<file path="src/rtl/mem_port_arbiter.sv">
// Shares one memory port between instruction fetch and load/store, with an
// in-order owner FIFO that steers each response back to its requester.
module mem_port_arbiter #(
  parameter int Xlen               = 64,
  parameter int MaxOutstandingLog2 = 2,
  parameter int StarveLimit        = 4
) (
  input  logic                        clk_i,
  input  logic                        rst_ni,
  input  logic                        if_valid_i,
  output logic                        if_ready_o,
  input  logic [Xlen-1:0]             if_addr_i,
  output logic [Xlen-1:0]             if_rdata_o,
  output logic                        if_rvalid_o,
  input  logic                        dm_valid_i,
  output logic                        dm_ready_o,
  input  logic [Xlen-1:0]             dm_addr_i,
  input  logic                        dm_we_i,
  input  logic [7:0]                  dm_wmask_i,
  input  logic [Xlen-1:0]             dm_wdata_i,
  output logic [Xlen-1:0]             dm_rdata_o,
  output logic                        dm_rvalid_o,
  output logic                        mem_valid_o,
  input  logic                        mem_ready_i,
  output logic [Xlen-1:0]             mem_addr_o,
  output logic                        mem_we_o,
  output logic [7:0]                  mem_wmask_o,
  output logic [Xlen-1:0]             mem_wdata_o,
  input  logic [Xlen-1:0]             mem_rdata_i,
  input  logic                        mem_rvalid_i,
  output logic [MaxOutstandingLog2:0] outstanding_o,
  output logic                        err_o
);

  localparam int PtrW  = MaxOutstandingLog2;
  localparam int Depth = 1 << PtrW;
  localparam logic [PtrW:0] FullCnt = (PtrW+1)'(Depth);

  typedef logic [PtrW-1:0] ptr_t;
  typedef logic [PtrW:0]   cnt_t;

  logic [Depth-1:0] owner_q;
  ptr_t             wr_ptr_q;
  ptr_t             rd_ptr_q;
  cnt_t             count_q;
  logic [3:0]       starve_q;
  logic             err_q;

  logic full;
  logic empty;
  logic starve_hit;
  logic grant_if;
  logic grant_dm;
  logic push;
  logic pop;
  logic head;

  assign full       = (count_q == FullCnt);
  assign empty      = (count_q == '0);
  assign starve_hit = (starve_q >= 4'(StarveLimit));
  assign grant_if   = if_valid_i & (~dm_valid_i | starve_hit);
  assign grant_dm   = dm_valid_i & ~grant_if;

  // Request side is gated by reset so nothing leaks out while rst_ni is low.
  assign mem_valid_o = rst_ni & (if_valid_i | dm_valid_i) & ~full;
  assign if_ready_o  = rst_ni & grant_if & mem_ready_i & ~full;
  assign dm_ready_o  = rst_ni & grant_dm & mem_ready_i & ~full;

  assign mem_addr_o  = grant_dm ? dm_addr_i  : if_addr_i;
  assign mem_we_o    = grant_dm & dm_we_i;
  assign mem_wmask_o = grant_dm ? dm_wmask_i : 8'h00;
  assign mem_wdata_o = dm_wdata_i;

  assign push = mem_valid_o & mem_ready_i;
  assign pop  = mem_rvalid_i & ~empty;
  assign head = owner_q[rd_ptr_q];

  assign if_rvalid_o   = pop & ~head;
  assign dm_rvalid_o   = pop & head;
  assign if_rdata_o    = mem_rdata_i;
  assign dm_rdata_o    = mem_rdata_i;
  assign outstanding_o = count_q;
  assign err_o         = err_q;

  // Owner entries are only read while valid, so they need no reset.
  always_ff @(posedge clk_i) begin
    if (push) owner_q[wr_ptr_q] <= grant_dm;
  end

  always_ff @(posedge clk_i or negedge rst_ni) begin
    if (!rst_ni) begin
      wr_ptr_q <= '0;
      rd_ptr_q <= '0;
      count_q  <= '0;
      starve_q <= '0;
      err_q    <= 1'b0;
    end else begin
      if (push) wr_ptr_q <= wr_ptr_q + ptr_t'(1);
      if (pop)  rd_ptr_q <= rd_ptr_q + ptr_t'(1);
      case ({push, pop})
        2'b10:   count_q <= count_q + cnt_t'(1);
        2'b01:   count_q <= count_q - cnt_t'(1);
        default: count_q <= count_q;
      endcase
      if (if_ready_o)
        starve_q <= 4'h0;
      else if (if_valid_i & dm_ready_o & (starve_q != 4'hF))
        starve_q <= starve_q + 4'h1;
      if (mem_rvalid_i & empty) err_q <= 1'b1;
    end
  end

endmodule

</file>
<file path="config.mk">
export PLATFORM = ihp-sg13g2
export DESIGN_NAME = mem_port_arbiter
export DESIGN_NICKNAME = d
export VERILOG_FILES = /design/src/rtl/mem_port_arbiter.sv
export SDC_FILE = /design/constraint.sdc
export NUM_CORES = 1
export LEC_CHECK = 0
export BUFFER_PORTS_ARGS = -buffer_cell sg13g2_buf_2
export CELL_PAD_IN_SITES_DETAIL_PLACEMENT = 0
export CELL_PAD_IN_SITES_GLOBAL_PLACEMENT = 1
export CORE_MARGIN = 22
export CORE_UTILIZATION = 17
export DETAILED_ROUTE_END_ITERATION = 6
export GPL_TIMING_DRIVEN = 0
export PLACE_DENSITY_LB_ADDON = 0.1
export SLEW_MARGIN = 5
export SYNTH_ARGS = -nofsm -noshare
export SYNTH_HDL_FRONTEND = slang
export SYNTH_SLANG_ARGS = --single-unit
</file>
<file path="constraint.sdc">
create_clock -name clk_i -period 2.98 [get_ports clk_i]
set_input_delay 0.149 -clock clk_i [delete_from_list [all_inputs] [get_ports clk_i]]
set_output_delay 0.149 -clock clk_i [all_outputs]
set_load 0.01 [all_outputs]
</file>
# After elaboration in Yosys (flattened, before gate mapping)
# Cells that the tools add are included.
[totals] regBits=16 latch_bits=0 ramBits=0 romBits=0 elab_cells=58 n_memories=0
[op_classes] n_addsub=5 multipliers=0 n_div=0 n_lt_le_gt_ge=4 eq_ne=4 shift=0 n_mux=10 n_bitwise=25 n_reduce_logical=4
[ops] cell="$mux 64" n=1
[ops] cell="$and 1x1->1" n=18
[ops] cell="$mux 4" n=2
[ops] cell="$mux 8" n=1
[ops] cell="$lt 2x3->1 const B" n=2
[ops] cell="$pmux 3 s2" n=1
[ops] cell="$not 1->1" n=5
[ops] cell="$add 2x1->2 const B" n=2
[ops] cell="$add 4x1->4 const B" n=1
[ops] cell="$bwmux 4" n=1
[ops] cell="$ge 4x3->1 const B" n=1
[ops] cell="$ne 4x4->1 const B" n=1
[ops] cell="$reduce_bool 2->1" n=2
[ops] cell="$add 3x1->3 const B" n=1
[ops] cell="$eq 3x3->1 const B" n=1
[ops] cell="$logic_not 3->1" n=1
[ops] cell="$sub 3x1->3 const B" n=1
[ops] cell="$bmux 1 s2" n=1
[ops] cell="$demux 1 s2" n=1
[ops] cell="$eq 2x1->1 const B" n=1
[ops] cell="$eq 2x2->1 const B" n=1
[ops] cell="$ge 2x1->1 const B" n=1
[ops] cell="$mux 1" n=2
[ops] cell="$or 1x1->1" n=2
[ops] cell="$logic_and 1x1->1" n=1

# Logic depth before layout (Yosys ltp)
# Gate-level depths: netlist of run 1.
[depth] word_depth=12 ltp_mapped=7

# Worst setup path before layout of run 1
# No wires, ideal clock.
[synth_timing] path_type="register to register" start="reg count_q[0] (netlist: outstanding_o[0])" end="reg owner_q[1]" setup_time_ns=0.118 arrival_time_ns=0.942 required_ns=2.862 setup_slack_ns=1.920 stages_incl_launch_ff=6 n_path_buf=1 period_less_slack_ns=1.060 path_cell_list="dfrbpq_1 -> buf_8 -> nor2_2 -> a221oi_1 -> nand3b_1 -> mux2_1"
[synth_via] elab_chain_len=4
[synth_rtl] item="start: declaration" line="45" rtl="cnt_t count_q;"
[synth_rtl] item="start signal: assignment" line="101" rtl="2'b10: count_q <= count_q + cnt_t'(1);"
[synth_rtl] item="start signal: assignment" line="102" rtl="2'b01: count_q <= count_q - cnt_t'(1);"
[synth_rtl] item="start signal: assignment" line="103" rtl="default: count_q <= count_q;"
[synth_rtl] item="$eq 3x3->1" line="58" rtl="assign full = (count_q == FullCnt);"
[synth_rtl] item="$not 1->1" line="65" rtl="assign mem_valid_o = rst_ni & (if_valid_i | dm_valid_i) & ~full;"
[synth_rtl] item="$and 1x1->1" line="65"
[synth_rtl] item="$and 1x1->1" line="74" rtl="assign push = mem_valid_o & mem_ready_i;"
[synth_rtl] item="end signal: indexed assignment" line="87" rtl="if (push) owner_q[wr_ptr_q] <= grant_dm;"
[synth_rtl] item="end: declaration" line="42" rtl="logic [Depth-1:0] owner_q;"
# Every way passes these cells.
# A chain may end at the register's enable or synchronous reset.

# Worst setup path in the final report of run 1
[layout_timing] start="reg starve_q[3]" end="out mem_addr_o[52]"
[layout_via] elab_chain_len=6
[layout_rtl] item="start: declaration" line="46" rtl="logic [3:0] starve_q;"
[layout_rtl] item="start signal: assignment" line="108" rtl="starve_q <= starve_q + 4'h1;"
[layout_rtl] item="$ge 4x3->1" line="60" rtl="assign starve_hit = (starve_q >= 4'(StarveLimit));"
[layout_rtl] item="$or 1x1->1" line="61" rtl="assign grant_if = if_valid_i & (~dm_valid_i | starve_hit);"
[layout_rtl] item="$and 1x1->1" line="61"
[layout_rtl] item="$not 1->1" line="62" rtl="assign grant_dm = dm_valid_i & ~grant_if;"
[layout_rtl] item="$and 1x1->1" line="62"
[layout_rtl] item="$mux 64" line="69" rtl="assign mem_addr_o = grant_dm ? dm_addr_i : if_addr_i;"
[layout_rtl] item="end: declaration" line="25" rtl="output logic [Xlen-1:0] mem_addr_o,"
# Every way passes these cells.

==> run_results.csv, run 1 <==
group,metric,value,unit
status,status,"complete, no violations",
floorplanning,taps,0,
setup_path,worstSetupPathType,"reg -> out",
clock_network,cts_buffers,5,
setup_path,crit_arrival,1.68,ns
global_routing,antenna_found_initial,0,
floorplanning,dieHeight,203,µm
logic_synthesis,yosysUniqueCellTypes,30,
logic_synthesis,ys_seq_elements,16,
flow_run,drv_cap,0,
floorplanning,die_w,203,µm
hold_path,hold_class,"in -> async",
clock_network,clock-sinks,16,
sta,slew_headroom,83.8,%
sta,rsz0062_at_grt,"no",
sta,fin_crit_sh,61.2,%
setup_path,reg2reg_depth,9,
clock_network,cts_buffer_depth,2,
floorplanning,core-area,24600,µm²
routing,routed_via_density,4.62,
clock_network,holdBufCountCts,0,
finish,area.growth.synth_to_final,93.2,%
routing,drt_iter0_markers,145,
placed_design,port_buffers,416,
power,power_per_cell_area,151,nW/µm²
clock_network,cts_tree,"done",
clock_network,cts-resized-gates,0,
setup_path,critPathLaunchType,"register",
clock_network,clk_latency,0.14,ns
sta,clock.fmax,548,MHz
logic_synthesis,syn_area,4310,µm²
global_routing,grt_pass1_vias,3661,
clock_network,cts_setup_buffers,0,
routing,ant_nets,0,
logic_synthesis,postSynthAreaPerCell,11.7,µm²
floorplanning,floorplan.rows,41,
sta,hold_violations,0,
logic_synthesis,yosysWarnings,1,
clock_network,htree_num_levels,2,
finish,diodes,0,
clock_network,cts-root-buf,"buf_8",
power,total_power,0.00126,W
placed_design,dp_hpwl,31700,µm
global_routing,gr-total-overflow,0,
setup_path,critPathMaxFanout,8,
placed_design,place_congestion,0.794,
routing,wl_per_cell,41.1,µm
routing,drc,0,
routing,drtPass1Iterations,4,
sta,whs,0.182,ns
routing,dr_total_vias,3725,
setup_path,worstPathRequired,2.83,ns
sta,drv_slew,0,
floorplanning,dieArea,41300,µm²
logic_synthesis,synthCells,368,
routing,wl,33100,µm
sta,finClkSkew,0.00199,ns
clock_network,clkTransAtPathRegs,0.02,ns
global_routing,grt_use_total,10.0,%
floorplanning,ios,545,
setup_path,endpoint_kind,"primary output",
finish,num-nets-final,1079,
logic_synthesis,ys_seq_area_share,18.2,%
floorplanning,start_util,17.5,%
sta,worstMarginPinSlew,0.407,ns
sta,tns,0,ns
power,ir_drop,0.00251,V
sta,setup_viol,0,
power,p_leak,1070,nW
sta,period_minus_slack,1.82,ns
finish,drive_gt1_share,53.3,%
setup_path,worst-r2r-setup-slack,1.48,ns
global_routing,grt_pass1_wl,42000,µm
sta,drv_fanout,0,
global_routing,grt_max_degree,9,
cell type report:
cell class / count / area (µm²)
flip-flops and latches: 16 / 784
tie cells: 4 / 29.0
plain buffers: 204 / 1520
multi-input cells: 141 / 1970
fillers: 1736 / 16300
clock buffers: 5 / 118
inverters: 6 / 32.7
repair buffers: 430 / 3880
cell usage after synthesis (all sizes together):
| master | instances | area [µm²] |
|---|---|---|
| buf | 204 | 1520 |
| a221oi | 2 | 29.0 |
| nor2b | 3 | 27.2 |
| dfrbpq | 16 | 784 |
| nand2b | 2 | 18.1 |
| or2 | 1 | 9.07 |
| mux2 | 68 | 1230 |
| a22oi | 1 | 10.8 |
| xnor2 | 3 | 43.5 |
| and4 | 1 | 14.5 |
| nand2 | 7 | 50.8 |
| nor3 | 4 | 36.3 |
| a21oi | 5 | 45.4 |
| mux4 | 1 | 38.1 |
| and2 | 12 | 109 |
| xor2 | 1 | 14.5 |
| a21o | 1 | 12.7 |
| and3 | 1 | 12.7 |
| nor4 | 2 | 21.8 |
| o21ai | 6 | 54.4 |
| nand4 | 3 | 32.7 |
| inv | 6 | 32.7 |
| nand3 | 3 | 27.2 |
| tiehi | 1 | 7.26 |
| nand3b | 4 | 50.8 |
| nor2 | 10 | 76.2 |
registers in the layout, indices dropped and copies added, names as in the netlist:
register       cells
err_o              1
outstanding_o      3
owner_q            4
rd_ptr_q           2
starve_q           4
wr_ptr_q           2
logic make-up (layout without fill, tap and decap cells):
kind of cell | after synthesis | in the layout | share of synthesized area, %
and+or+nand+nor | 53 | 53 | 11.3
DFF | 16 | 16 | 18.2
muxes | 69 | 69 | 29.5
xor gates and xnor gates | 4 | 4 | 1.35
buffers and inverters | 210 | 645 | 35.9
AOI/OAI and AO/OA | 15 | 15 | 3.54
other | 1 | 4 | 0.168
per-stage QoR:
step | util, % | instance area (µm²) | setup WS, ns | std cells
after floorplan | - | 4330 | 1.92 | 371
after global placement | 32.9 | 8100 | 1.58 | 787
after detailed placement | 33.3 | 8200 | 1.20 | 801
after CTS | 33.8 | 8320 | 1.07 | 806
after global routing | 33.8 | 8320 | 0.945 | 806
final | 33.8 | 8320 | 1.16 | 806
cell usage in the layout (no fill, tap or decap), types with 2 or more instances in the layout:
| cell | synthesis | final |
|---|---|---|
| a21oi_1 | 5 | 5 |
| a221oi_1 | 2 | 2 |
| and2_1 | 12 | 12 |
| buf_1 | 196 | 210 |
| buf_2 | 6 | 422 |
| buf_8 | 1 | 6 |
| dfrbpq_1 | 16 | 16 |
| inv_1 | 6 | 6 |
| mux2_1 | 68 | 68 |
| nand2_1 | 7 | 7 |
| nand2b_1 | 2 | 2 |
| nand3_1 | 3 | 3 |
| nand3b_1 | 4 | 4 |
| nand4_1 | 3 | 3 |
| nor2_1 | 9 | 9 |
| nor2b_1 | 3 | 3 |
| nor3_1 | 4 | 4 |
| nor4_1 | 2 | 2 |
| o21ai_1 | 6 | 6 |
| tiehi | 1 | 4 |
| xnor2_1 | 3 | 3 |
where the power goes:
| part | switching (W) | internal (W) |
|---|---|---|
| Clock | 0.0000587 | 0.000123 |
| Combinational | 0.000286 | 0.000360 |
| Sequential | 0.0000369 | 0.000392 |
| Total | 0.000382 | 0.000875 |
critical path, cell delays in order, from the launching register on:
cell,delay [ns]
dfrbpq_1,0.18
nor2_1,0.08
nor2_1,0.04
nor2_1,0.07
buf_1,0.15
buf_4,0.14
buf_1,0.20
buf_2,0.16
buf_1,0.20
mux2_1,0.21
buf_2,0.09
path summary, 6_finish.rpt:
check,startpoint,end
max,starve_q[3]$_DFFE_PN0P_,mem_addr_o[52]
min,rst_ni,wr_ptr_q[1]$_DFFE_PN0P_
min in group clk_i,starve_q[3]$_DFFE_PN0P_,starve_q[3]$_DFFE_PN0P_
max reg2reg,starve_q[3]$_DFFE_PN0P_,owner_q[1]$_DFFE_PP_
min reg2reg,starve_q[3]$_DFFE_PN0P_,starve_q[3]$_DFFE_PN0P_
max in group asynchronous,rst_ni,starve_q[1]$_DFFE_PN0P_
routing by layer:
metal / global-route usage, % / wire length, µm / up-vias
Metal1: - / - / 1904
Metal2: 24.4 / 17400 / 1724
Metal3: 16.2 / 15000 / 97
Metal4: 0.565 / 796 / 0
Metal5: 0 / 0 / -
(Power assumes the default switching activity.)
==> run 2: changes to the inputs <==
Settings changed: CORE_UTILIZATION 17 to 16.
Clock period 2.98 ns to 1.8 ns, I/O delays scaled along.
==> run 2 against run 1 <==
Net effect:
- combinational power increased by 64%
- sequential power increased by 65%
- power increased by 65%
- via count decreased by 2.7%
- clock-buffer cell count unchanged
- sequential cell count unchanged
- clock power increased by 68%
- cell count unchanged
- wire length decreased by 3.6%
- clock skew decreased by 0.0010 ns
- non-clock buffer count unchanged
- largest cell class unchanged
==> run_results.csv, run 2 (synthesized netlist as in run 1, its figures left out) <==
group,metric,value,unit
setup_path,worstPathRequired,1.71,ns
power,power_per_cell_area,249,nW/µm²
global_routing,antenna_found_initial,0,
sta,period_minus_slack,1.61,ns
finish,drive_gt1_share,53.6,%
floorplanning,ios,545,
routing,metal3_length,15000,µm
clock_network,clk_latency,0.14,ns
routing,drtPass1Iterations,4,
floorplanning,dieArea,43300,µm²
finish,final_common_cell,"buf_2",
sta,setup_slack,0.186,ns
clock_network,htree_num_levels,2,
placed_design,dp_hpwl,30500,µm
placed_design,post-place-ws,0.0890,ns
clock_network,cts_buffer_depth,2,
setup_path,cp_num_buf_inv,6,
routing,wl_per_cell,39.6,µm
global_routing,gr-total-overflow,0,
clock_network,clkTransAtPathRegs,0.02,ns
routing,drc,0,
global_routing,grt_max_degree,9,
setup_path,crit_chain,"nor2_1 > nor2_1 > nor2_1 > buf_1 > buf_4 > buf_2 > buf_2 > buf_2 > mux2_1 > buf_2",
sta,hold_violations,0,
routing,wl_metal4,561,µm
sta,worstMarginPinSlew,0.401,ns
global_routing,grt_pass1_vias,3613,
routing,dr_total_vias,3625,
routing,drt_iter0_markers,123,
sta,slew_headroom,84.0,%
placed_design,port_buffers,416,
clock_network,cts_buffers,5,
power,total_power,0.00208,W
floorplanning,start_util,16.2,%
setup_path,critPathTopFamily,"buffers and inverters",
global_routing,grt_pass1_wl,38800,µm
clock_network,cts_tree,"done",
floorplanning,core-area,26600,µm²
setup_path,crit_arrival,1.52,ns
setup_path,cpPeakStageDelay,0.18,ns
power,p_leak,1190,nW
sta,tns,0,ns
setup_path,critPathLaunchType,"register",
finish,diodes,0,
routing,routed_via_density,4.50,
routing,wl,31900,µm
sta,fin_crit_sh,89.7,%
placed_design,place_congestion,0.716,
finish,area.growth.synth_to_final,93.3,%
floorplanning,floorplan.rows,43,
clock_network,cts-root-buf,"buf_8",
sta,drv_slew,0,
status,status,"complete, no violations",
floorplanning,taps,0,
routing,ant_nets,0,
hold_path,hold_class,"in -> async",
finish,num-nets-final,1079,
setup_path,cp_common_cell,"buf_2",
setup_path,critPathMaxFanout,8,
sta,setup_viol,0,
flow_run,drv_cap,0,
setup_path,endpoint_kind,"primary output",
clock_network,clock-sinks,16,
sta,drv_fanout,0,
power,ir_drop,0.00182,V
sta,rsz0062_at_grt,"no",
setup_path,cp_slowest_cell,"mux2_1",
setup_path,worstSetupPathType,"reg -> out",
floorplanning,die_w,208,µm
floorplanning,dieHeight,208,µm
sta,clock.fmax,620,MHz
global_routing,grt_use_total,8.80,%
setup_path,worst-r2r-setup-slack,0.43,ns
finish,final_cell_mix,"buf_2, buf_1, mux2_1",
routing,wl_metal2,16300,µm
sta,finClkSkew,0.000964,ns
## run 2: per-stage QoR
stage	hold WS [ns]	util (%)	instances	cell area [µm²]
floorplan	0.187	-	371	4330
detailed placement	0.266	30.8	801	8200
global route	0.114	31.3	806	8330
CTS	0.117	31.3	806	8320
global placement	0.269	30.5	787	8100
finish	0.121	31.3	806	8330
## run 2: layer usage
layer   GRT usage (%)  share of wire, %  vias up
Metal5         0.0652              0.18        -
Metal4          0.166               1.8        4
Metal3           14.4                47       68
Metal2           21.3                51     1651
Metal1              -                 -     1902
## run 2: path summary, 6_finish.rpt
check / start / to / cells after the start
max in group asynchronous: rst_ni / starve_q[1]$_DFFE_PN0P_ / 3
max: starve_q[3]$_DFFE_PN0P_ / mem_addr_o[47] / 10
min reg2reg: starve_q[3]$_DFFE_PN0P_ / starve_q[3]$_DFFE_PN0P_ / 1
min in group clk_i: mem_rvalid_i / outstanding_o[1]$_DFFE_PN0P_ / 4
max reg2reg: outstanding_o[0]$_DFFE_PN0P_ / owner_q[1]$_DFFE_PP_ / 6
min: rst_ni / wr_ptr_q[1]$_DFFE_PN0P_ / 1
## run 2: layout make-up
type / count / area [µm²]
repair buffers: 430 / 3880
multi-input cells: 141 / 1970
fillers: 1878 / 18300
clock buffers: 5 / 118
inverters: 6 / 32.7
flip-flops and latches: 16 / 784
plain buffers: 204 / 1520
tie cells: 4 / 29.0
## run 2: power by group
group,switching [W],internal (W),total (W)
sequential,0.0000606,0.000648,0.000709
combinational,0.000463,0.000596,0.00106
clock,0.000102,0.000204,0.000307
## run 2: repair_timing
item | CTS | global route
hold buffers | 0 | 0
resized for setup | 1 | 1
setup buffers | 0 | 0
setup endpoints to repair | 4 | 12
